[src/rtl/ifid_pkg.sv]
// ifid_pkg -- shared definitions for the IF/ID pipeline stage.
//   ifid_state_e  : skid-buffer occupancy (EMPTY / ONE / TWO)
//   *_LSB / *_W   : bit positions and widths of the instruction fields
//   ifid_fields_t : packed view of one decoded instruction word
package ifid_pkg;

  typedef enum logic [1:0] {
    EMPTY = 2'd0,
    ONE   = 2'd1,
    TWO   = 2'd2
  } ifid_state_e;

  localparam int unsigned OPC_LSB = 26;
  localparam int unsigned OPC_W   = 6;
  localparam int unsigned RS_LSB  = 21;
  localparam int unsigned RT_LSB  = 16;
  localparam int unsigned RD_LSB  = 11;
  localparam int unsigned SH_LSB  = 6;
  localparam int unsigned REG_W   = 5;
  localparam int unsigned FN_LSB  = 0;
  localparam int unsigned FN_W    = 6;
  localparam int unsigned IMM_LSB = 0;
  localparam int unsigned IMM_W   = 16;
  localparam int unsigned JA_LSB  = 0;
  localparam int unsigned JA_W    = 26;

  typedef struct packed {
    logic [OPC_W-1:0] opcode;
    logic [REG_W-1:0] rs;
    logic [REG_W-1:0] rt;
    logic [REG_W-1:0] rd;
    logic [REG_W-1:0] shamt;
    logic [FN_W-1:0]  funct;
    logic [IMM_W-1:0] imm;
    logic [JA_W-1:0]  jaddr;
  } ifid_fields_t;

endpackage

[src/rtl/ifid_stage_fields.sv]
// instr_fields -- purely combinational slicing of a 32-bit instruction word.
//   instr_i  : instruction word
//   fields_o : opcode/rs/rt/rd/shamt/funct/imm/jaddr views (overlapping)
module instr_fields
  import ifid_pkg::*;
(
  input  logic [31:0]  instr_i,
  output ifid_fields_t fields_o
);

  always_comb begin
    fields_o.opcode = instr_i[OPC_LSB +: OPC_W];
    fields_o.rs     = instr_i[RS_LSB  +: REG_W];
    fields_o.rt     = instr_i[RT_LSB  +: REG_W];
    fields_o.rd     = instr_i[RD_LSB  +: REG_W];
    fields_o.shamt  = instr_i[SH_LSB  +: REG_W];
    fields_o.funct  = instr_i[FN_LSB  +: FN_W];
    fields_o.imm    = instr_i[IMM_LSB +: IMM_W];
    fields_o.jaddr  = instr_i[JA_LSB  +: JA_W];
  end

endmodule

[src/rtl/ifid_stage.sv]
// ifid_stage -- IF/ID pipeline register built as a 2-entry skid buffer.
//   clk, rst_n (async, active-low), flush (sync discard)
//   fetch side : in_valid, in_ready (registered), in_instr, in_pc
//   decode side: out_valid, out_ready, out_pc and sliced fields
//                out_opcode/rs/rt/rd/shamt/funct/imm/jaddr
//   IFID_STALL_CNT_EN : adds stall_cnt, a saturating count of cycles
//                       with out_valid && !out_ready (cleared by reset only)
module ifid_stage
  import ifid_pkg::*;
#(
  parameter int unsigned n = 32,
  parameter int unsigned i = 16
) (
  input  logic         clk,
  input  logic         rst_n,
  input  logic         flush,
  input  logic         in_valid,
  output logic         in_ready,
  input  logic [n-1:0] in_instr,
  input  logic [n-1:0] in_pc,
  output logic         out_valid,
  input  logic         out_ready,
  output logic [n-1:0] out_pc,
  output logic [5:0]   out_opcode,
  output logic [4:0]   out_rs,
  output logic [4:0]   out_rt,
  output logic [4:0]   out_rd,
  output logic [4:0]   out_shamt,
  output logic [5:0]   out_funct,
  output logic [i-1:0] out_imm,
  output logic [25:0]  out_jaddr
`ifdef IFID_STALL_CNT_EN
  ,
  output logic [31:0]  stall_cnt
`endif
);

  ifid_state_e  state_q, state_d;
  logic         in_ready_q, out_valid_q;
  logic [n-1:0] main_instr_q, main_pc_q;
  logic [n-1:0] skid_instr_q, skid_pc_q;
  logic         accept, deliver;
  logic         load_main_in, load_main_skid, load_skid;
  ifid_fields_t fields;

  assign accept  = in_valid && in_ready_q;
  assign deliver = out_valid_q && out_ready;

  always_comb begin
    state_d        = state_q;
    load_main_in   = 1'b0;
    load_main_skid = 1'b0;
    load_skid      = 1'b0;
    case (state_q)
      EMPTY: if (accept) begin
        state_d      = ONE;
        load_main_in = 1'b1;
      end
      ONE: begin
        if (accept && !deliver) begin
          state_d   = TWO;
          load_skid = 1'b1;
        end else if (accept) begin
          load_main_in = 1'b1;
        end else if (deliver) begin
          state_d = EMPTY;
        end
      end
      TWO: if (deliver) begin
        state_d        = ONE;
        load_main_skid = 1'b1;
      end
      default: state_d = EMPTY;
    endcase
    if (flush) begin
      state_d        = EMPTY;
      load_main_in   = 1'b0;
      load_main_skid = 1'b0;
      load_skid      = 1'b0;
    end
  end

  // Handshake flags are registered from the next state so neither
  // depends combinationally on out_ready.
  always_ff @(posedge clk or negedge rst_n) begin
    if (!rst_n) begin
      state_q     <= EMPTY;
      in_ready_q  <= 1'b1;
      out_valid_q <= 1'b0;
    end else begin
      state_q     <= state_d;
      in_ready_q  <= (state_d != TWO);
      out_valid_q <= (state_d != EMPTY);
    end
  end

  always_ff @(posedge clk or negedge rst_n) begin
    if (!rst_n) begin
      main_instr_q <= '0;
      main_pc_q    <= '0;
      skid_instr_q <= '0;
      skid_pc_q    <= '0;
    end else begin
      if (load_main_in) begin
        main_instr_q <= in_instr;
        main_pc_q    <= in_pc;
      end else if (load_main_skid) begin
        main_instr_q <= skid_instr_q;
        main_pc_q    <= skid_pc_q;
      end
      if (load_skid) begin
        skid_instr_q <= in_instr;
        skid_pc_q    <= in_pc;
      end
    end
  end

  instr_fields u_fields (
    .instr_i  (32'(main_instr_q)),
    .fields_o (fields)
  );

  assign in_ready   = in_ready_q;
  assign out_valid  = out_valid_q;
  assign out_pc     = main_pc_q;
  assign out_opcode = fields.opcode;
  assign out_rs     = fields.rs;
  assign out_rt     = fields.rt;
  assign out_rd     = fields.rd;
  assign out_shamt  = fields.shamt;
  assign out_funct  = fields.funct;
  assign out_imm    = i'(fields.imm);
  assign out_jaddr  = fields.jaddr;

`ifdef IFID_STALL_CNT_EN
  logic [31:0] stall_cnt_q;

  always_ff @(posedge clk or negedge rst_n) begin
    if (!rst_n) begin
      stall_cnt_q <= '0;
    end else if (out_valid_q && !out_ready && (stall_cnt_q != '1)) begin
      stall_cnt_q <= stall_cnt_q + 32'd1;
    end
  end

  assign stall_cnt = stall_cnt_q;
`endif

endmodule

[config.mk]
export PLATFORM = ihp-sg13g2
export DESIGN_NAME = ifid_stage
export DESIGN_NICKNAME = d
export VERILOG_FILES = /design/src/rtl/ifid_pkg.sv /design/src/rtl/ifid_stage_fields.sv /design/src/rtl/ifid_stage.sv
export SDC_FILE = /design/constraint.sdc
export NUM_CORES = 1
export LEC_CHECK = 0
export BUFFER_PORTS_ARGS = -buffer_cell sg13g2_buf_2
export CORE_ASPECT_RATIO = 1.75
export CORE_MARGIN = 20
export CORE_UTILIZATION = 57
export CTS_CLUSTER_DIAMETER = 120
export DETAILED_ROUTE_END_ITERATION = 12
export GPL_TIMING_DRIVEN = 0
export PLACE_DENSITY = 0.94
export SETUP_SLACK_MARGIN = 0.2
export SYNTH_ARGS = -nofsm -noshare
export SYNTH_HDL_FRONTEND = slang
export SYNTH_SLANG_ARGS = --single-unit
[constraint.sdc]
create_clock -name clk -period 2.07 [get_ports clk]
set_input_delay 0.414 -clock clk [delete_from_list [all_inputs] [get_ports clk]]
set_output_delay 0.414 -clock clk [all_outputs]
set_load 0.01 [all_outputs]
Word-level counts from Yosys, hierarchy flattened
Cells that the tools add are included.
{ "word_totals": {"wordCells": 38, "output_inout_bits": 108, "in_bits": 69, "register_bits": 132} }
{ "op_classes": {"n_reduce_logical": 7, "n_eq_ne": 3, "n_mux": 21} }
{ "op_table": {"columns": ["op", "n"], "rows": [
  ["$mux 32", 4],
  ["$mux 2", 6],
  ["$mux 1", 9],
  ["$pmux 2 s3", 1],
  ["$reduce_bool 2->1", 2],
  ["$logic_and 1x1->1", 3],
  ["$eq 2x1->1 const B", 1],
  ["$eq 2x2->1 const B", 1],
  ["$logic_not 2->1", 1],
  ["$ne 2x2->1 const B", 1],
  ["$pmux 1 s2", 1],
  ["$logic_not 1->1", 1]
]} }

Longest topological paths before layout
Gate-level depths: netlist (run 1).
{ "depth": {"ltp_word": 7, "depth_mapped": 6, "ltp_nobuf": 4} }

Cells and area by module
A second synthesis (run 1) with hierarchy kept.
{ "unflattened": {"cells_unflattened": 437, "area_unflattened_um2": 11303.7} }
{ "modules_own_cells": {"columns": ["mod", "instances", "area_each_um2", "cells_each", "seq_area_each_um2"], "rows": [
  ["ifid_stage", 1, 10766.6, 363, 6466.5],
  ["instr_fields", 1, 537.1, 74, 0.0]
]} }

Worst setup path before layout (run 1)
OpenSTA, ideal clock, no wires.
{ "synth_timing": {"path_type": "input -> register", "from": "in out_ready", "to": "reg main_instr_q[21]", "t_arrival_ns": 1.091, "cell_stages": 6, "required_time_ns": 1.948, "n_path_buf": 2, "slack_ns": 0.857, "cell_sequence": "nand2_2 nor4_2 buf_8 buf_8 mux2_1 mux2_1"} }
{ "synth_between": {"elab_chain_cells": 7} }
{ "synth_lines": {"columns": ["item", "line_no", "source"], "rows": [
  ["start, declared", "ifid_stage.sv:22", "input logic out_ready,"],
  ["$logic_and 1x1->1 *", "ifid_stage.sv:47", "assign deliver = out_valid_q && out_ready;"],
  ["$logic_not 1->1", "ifid_stage.sv:60", "if (accept && !deliver) begin"],
  ["$logic_and 1x1->1", "ifid_stage.sv:60", null],
  ["$mux 1", "ifid_stage.sv:60", null],
  ["$pmux 1 s2", "ifid_stage.sv:54", "case (state_q)"],
  ["$mux 1", "ifid_stage.sv:75", "if (flush) begin"],
  ["$mux 32 / $reduce_bool 2->1 (equally long branches)", null, null],
  ["end signal, assigned", "ifid_stage.sv:105", "main_instr_q <= in_instr;"],
  ["end signal, assigned", "ifid_stage.sv:108", "main_instr_q <= skid_instr_q;"],
  ["end, declared", "ifid_stage.sv:40", "logic [n-1:0] main_instr_q, main_pc_q;"]
]} }
Mark *: on every way between the ends. The rest lies on a longest branch, timed or not.
A chain may end at the register's enable or synchronous reset.

Final worst setup path (run 1)
{ "layout_timing": {"from": "reg in_ready_q, in the netlist in_ready", "to": "reg skid_instr_q[8]"} }
{ "layout_between": {"elab_chain_cells": 5} }
{ "layout_lines": {"columns": ["item", "line_no", "source"], "rows": [
  ["start, declared", "ifid_stage.sv:39", "logic in_ready_q, out_valid_q;"],
  ["start signal, assigned", "ifid_stage.sv:92", "in_ready_q <= (state_d != TWO);"],
  ["$logic_and 1x1->1", "ifid_stage.sv:46", "assign accept = in_valid && in_ready_q;"],
  ["$logic_and 1x1->1", "ifid_stage.sv:60", null],
  ["$mux 1", "ifid_stage.sv:60", null],
  ["$mux 1", "ifid_stage.sv:54", null],
  ["$mux 1", "ifid_stage.sv:75", null],
  ["end signal, assigned", "ifid_stage.sv:112", "skid_instr_q <= in_instr;"],
  ["end, declared", "ifid_stage.sv:41", "logic [n-1:0] skid_instr_q, skid_pc_q;"]
]} }
No other way between the ends.

==> metrics, run 1 <==
CP Cell Sequence nand2b_2, nor3_2, nand3_1, buf_8, buf_1, buf_16, buf_1, mux2_1; worst path buffer plus inverter count 4; placed cells approximately 630; clk buf depth 3; pin count of the biggest net entering global routing 17; total global routing overflow 0; Syn Std Cell Area around 11000 µm²; Crit path required time about 2.3 ns; port buffer count approximately 180; pins over their fanout limit 1; first-pass GRT wire length approximately 36 mm; Worst Hold Class primary input to flop; drt wl/cell between 30 and 40 µm; pre-CTS WS 0.03313 ns; Setup Buffers After CTS 0; CP Max Fanout 8; MaxCap Viol Count 0; RSZ-0062 raised after global routing no; Synth area leaders dfrbpq_1 (58%), mux2_1 (31%), buf_8 (3.0%); Final min period around 1.7 ns; status complete, but fails checks; Worst setup SP type flop; Die Span Y 224.4 µm; total negative slack 0 ns; count of different cell masters after synthesis 22; peak supply drop roughly 7.7 mV; CTS buffer count 49; crit path capture type flop; Avg Inst Size Synth 27.34 µm²; clock-pin slew on the worst setup and hold paths about 0.02 ns; Tightest Pin Transition around 0.46 ns; vias 4123; Clock Skew 0.01148 ns; DP HPWL approximately 18 mm; Worst Path Arrival about 2 ns; RD Place Congestion ~0.59; drt pass-1 iters 4; Top delay family on crit path buffers and inverters; Peak Freq 580.8 MHz; Finished Layout Cells 678; biggest area consumer among synthesized cells dfrbpq_1; CTS sink cnt approximately 130; # rows between 40 and 50; Die ar. roughly 33000 µm²; Yosys warning count 1; Leakage approximately 0.44 µW; initial cell density of the core 58.05%; worst stage delay on the critical path about 0.31 ns; CTS tree done; final worst setup slack between 0.3 and 0.4 ns; vias in the first global route 4494; Power per Cell Area a little over 700 nW/µm²; Pins Over Slew Limit 0; Root Driver buf_8; Worst path slowest cell buf_1; Slew HR between 80% and 90%; area grow syn2layout 31.10%; CP Class flop to flop; count of final hold-check violations 0; initial antenna violation count 0; H-tree levels 5; Via density 6.081; post-detailed-routing wire length between 20 and 25 mm; Post-Synthesis Cells around 410; Synth top area share between 50% and 60%; Routed Antenna Nets 0; n_diodes 0; Top Ports approximately 180; Seq/Total Area, Yosys 58.41%; Final period util between 80% and 90%; DRT iter0 DRCs 219; failing checks max-fanout violations; Final nets about 750; # Taps 0; Top cell by count, worst path buf_1; Tot GR Track Use approximately a tenth; Worst-Skew Late Latency between 0.3 and 0.4 ns; Final setup violation count 0; Core ar. about 19000 µm²; fill count about 700; register bit count reported by yosys 132; DRC viols 0; Die W 145.4 µm; Syn Nets ~470; share of post-route cells with drive strength above 1 between 30% and 40%
## cell usage after synthesis (all sizes together)
| cell | instances |
|---|---|
| nand2b | 1 |
| a22oi | 1 |
| a221oi | 1 |
| a21oi | 1 |
| nor4 | 1 |
| a21o | 1 |
| mux2 | 192 |
| buf | 64 |
| xor2 | 1 |
| dfrbpq | 132 |
| inv | 2 |
| nand3 | 1 |
| nor3 | 1 |
| nand2 | 3 |
| and2 | 1 |
| nor2 | 2 |
## registers in the layout, summed over array words and instances (netlist names)
signal        flops
out_pc           32
out_valid         1
state_q           2
skid_pc_q        32
in_ready          1
skid_instr_q     32
main_instr_q     32
## area by class of cell
cell class	count	area, µm²	area share, %
sequential	132	6467	44.55
timing repair buffer	220	1918	13.21
buffer	64	930.8	6.412
inverter	2	10.89	0.07500
clock inverter	4	21.77	0.1500
clock buffer	49	1504	10.36
multi-input combinational	207	3663	25.24
## layout by cell type (no fill, tap or decap), types with 2 or more instances in the layout
cell and count:
mux2_1 188, buf_2 178, dfrbpq_1 132, buf_1 85
buf_8 47, buf_16 22, inv_1 6, mux2_2 4
nor2_1 2, nand2_1 2
## power breakdown
part | internal (µW) | switching, µW
Clock | 2290 | 936
Sequential | 4830 | 402
Combinational | 1200 | 760
Total | 8320 | 2100
## layer usage
layer / wire length, µm / vias up / track usage [%] / part of all wire [%]
Metal1: - / 2067 / - / -
Metal2: 14070 / 2005 / 28.33 / 59
Metal3: 9535 / 51 / 13.41 / 40
Metal4: 319 / 0 / 0 / 1.3
Metal5: 0 / - / 0 / 0
## worst register-to-register path, stage by stage (launching register included)
cell and delay [ns]:
dfrbpq_1 0.18, nand2b_2 0.13, nor3_2 0.12, nand3_1 0.16, buf_8 0.13, buf_1 0.31
buf_16 0.17, buf_1 0.22, mux2_1 0.19
## cells by family after synthesis
family / count (synthesis) / share of synthesized area, %
buffers and inverters: 66 / 8.505
muxes: 192 / 31.53
xor gates and xnor gates: 1 / 0.1311
DFF: 132 / 58.41
and+or+nand+nor: 10 / 0.9997
AOI/OAI and AO/OA: 4 / 0.4257
## final timing paths
kind                            depth (start not counted)  slack (ns)          start               end
worst min-delay path                                    2        0.22      out_ready          in_ready
max in group asynchronous                               5        0.95          rst_n  main_instr_q[24]
min in group asynchronous                               2        0.41          rst_n     skid_pc_q[18]
worst max register to register                          8        0.35       in_ready   skid_instr_q[8]
worst min register to register                          1        0.32  skid_pc_q[26]     skid_pc_q[26]
worst max-delay path                                    8        0.35       in_ready   skid_instr_q[8]
## metrics by stage
stage / hold slack, ns / util (%) / total power, µW / area, µm²
detailed placement: 0.3095 / 68.09 / 7179 / 12990
floorplan: 0.2991 / - / 6265 / 11070
CTS: 0.2069 / 76.09 / 10450 / 14510
global placement: 0.3049 / 66.42 / 7030 / 12670
finish: 0.2197 / 76.10 / 10420 / 14520
global route: 0.2077 / 76.10 / 10760 / 14520
## timing repair
| action | 4_1_cts | 5_1_grt |
|---|---|---|
| hold buffers | 0 | 0 |
| resized for setup | 0 | 1 |
| endpoints found under the hold margin | 0 | 0 |
| endpoints found under the setup margin | 0 | 33 |
(Power assumes the default switching activity.)
==> inputs of run 2 (changes only) <==
Settings changed: CORE_UTILIZATION 57 to 53, PLACE_DENSITY 0.94 to 0.89.
Clock period 2.07 ns to 1.7 ns, I/O delays scaled along.
==> run 2 against run 1 <==
The run still ends with max-fanout violations unresolved. Clock power grew 22%. Final area grew 0.49%. Critical path depth is the same. Non-clock buffer count is the same. First-iteration DRC count shrank 1.8%. Sequential share of layout area shrank 0.20 points. Highest routed layer unchanged. Largest cell class unchanged. Sequential cell count is the same. Sequential power grew 22%.
==> metrics, run 2 (synthesis gave the netlist of run 1 again) <==
Final period util 83.22% (about the same); Final nets 745 (unchanged); Final setup violation count 0 (unchanged); post-detailed-routing wire length 24.14 mm (+0.89%); # Taps 0 (unchanged); sequential cell area 6468 µm² (about the same); Root Driver buf_8; Tightest Pin Transition 0.2766 ns (-0.1852 ns); Tot GR Track Use 9.527% (-0.44 points); multi-input logic area 3663 µm² (unchanged); vias in the first global route 4512 (+0.40%); # rows 49 (+2.1%); Crit path required time 1.94 ns (-0.37 ns); fill count 810 (+19%); Leakage 0.4989 µW (+13%); CTS buffer count 49 (unchanged); DRT iter0 DRCs 215 (-1.8%); Peak Freq 706.9 MHz (+22%); clk buf depth 3 (unchanged); vias 4143 (+0.49%); total global routing overflow 0 (unchanged); DP HPWL 18.20 mm (-0.18%); n_diodes 0 (unchanged); Die ar. 34510 µm² (+5.8%); RD Place Congestion 0.5724 (-3.5%); hold slack 0.1426 ns (-0.07714 ns); Hold Path Depth 2 (unchanged); Clock Skew 0.006321 ns (-0.005154 ns); Slew HR 88.97% (+7.4 points); Worst-Skew Late Latency 0.37 ns (about the same); Pins Over Slew Limit 0 (unchanged); setup slack, reg-to-reg 0.29 ns (-0.06 ns); Worst setup SP type flop; Power per Cell Area 868.6 nW/µm² (+21%); CP Max Fanout 8 (unchanged); RSZ-0062 raised after global routing no; initial cell density of the core 54.86% (-3.2 points); most frequent cells in the layout mux2_1 (188), buf_2 (188), dfrbpq_1 (131), buf_1 (68), buf_8 (47); drt pass-1 iters 4 (unchanged); Via density 6.111 (+0.49%); placed cells 624 (-0.16%); Die Span Y 231.2 µm (+3.0%); crit path capture type flop; Top Ports 177 (unchanged); initial antenna violation count 0 (unchanged); peak supply drop 17.70 mV (+130%); status complete, but fails checks; failing checks max-fanout violations; H-tree levels 5 (unchanged); port buffer count 176 (unchanged); pin count of the biggest net entering global routing 17 (unchanged); Worst Hold Class primary input to flop; count of final hold-check violations 0 (unchanged); CTS tree done; pins over their fanout limit 1 (unchanged); clock-pin slew on the worst setup and hold paths 0.03 ns (about the same); CTS sink cnt 132 (unchanged); Finished Layout Cells 678 (unchanged); area grow syn2layout 31.74%; DRC viols 0 (unchanged); Worst Path Arrival 1.65 ns (-0.31 ns); overall power 12670 µW (+22%); Reg2Reg Depth 8 (unchanged); share of post-route cells with drive strength above 1 40.41% (+2.7 points); Core ar. 20180 µm² (+5.8%); Die W 149.3 µm (+2.7%); Routed Antenna Nets 0 (unchanged); CP Class flop to flop; drt wl/cell 35.60 µm (+0.89%); Final min period 1.415 ns (-0.3071 ns); first-pass GRT wire length 35.58 mm (-0.40%); MaxCap Viol Count 0 (unchanged)
-- run 2: power by group --
group | internal (µW) | switching, µW | total, µW
combinational | 1460 | 912 | 2370
clock | 2790 | 1140 | 3940
sequential | 5880 | 481 | 6360
total | 10100 | 2540 | 12700
-- run 2: final cells by class --
type / instances / share of cell area [%]
sequential: 132 / 44.35
multi-input combinational: 207 / 25.11
timing repair buffer: 220 / 13.62
clock buffer: 49 / 10.31
buffer: 64 / 6.381
clock inverter: 4 / 0.1493
inverter: 2 / 0.07464
-- run 2: worst paths after layout --
path,start,endpoint
worst max-delay path,state_q[1],out_pc[26]
worst min-delay path,flush,out_valid
worst max register to register,state_q[1],out_pc[26]
worst min register to register,state_q[1],out_valid
max in group asynchronous,rst_n,main_instr_q[6]
min in group asynchronous,rst_n,skid_pc_q[8]
-- run 2: metrics by stage --
| step | instance area [µm²] | setup TNS [ns] | utilization [%] | setup WS, ns |
|---|---|---|---|---|
| 2_1_floorplan | 11070 | 0 | - | 0.5609 |
| 3_3_place_gp | 12670 | -50.34 | 62.77 | -0.4261 |
| 3_5_place_dp | 12980 | -15.78 | 64.32 | -0.2619 |
| 4_1_cts | 14540 | 0 | 72.04 | 0.1907 |
| 5_1_grt | 14590 | 0 | 72.27 | 0.2101 |
| 6_report | 14590 | 0 | 72.27 | 0.2853 |
-- run 2: what timing repair did --
action                                  in CTS  in global routing
setup buffers                                0                  1
gates resized for setup                     12                 14
pin swaps                                    1                  1
hold buffers                                 0                  0
hold endpoints to repair                     0                  0
endpoints found under the setup margin      88                 73
-- run 2: metal layers --
metal | part of all wire, % | global-route usage, % | wire length [µm] | vias to the layer above
Metal1 | - | - | - | 2059
Metal5 | 0 | 0 | 0 | -
Metal3 | 41 | 13.34 | 9961 | 87
Metal2 | 56 | 25.68 | 13420 | 1997
Metal4 | 3.2 | 0.4034 | 762 | 0
-- run 2: worst max-delay path, cell delays in order (launching register included) --
cell	delay [ns]
dfrbpq_2	0.20
inv_1	0.06
nor4_2	0.22
buf_8	0.13
buf_4	0.14
buf_8	0.10
buf_4	0.13
mux2_1	0.18
mux2_1	0.13
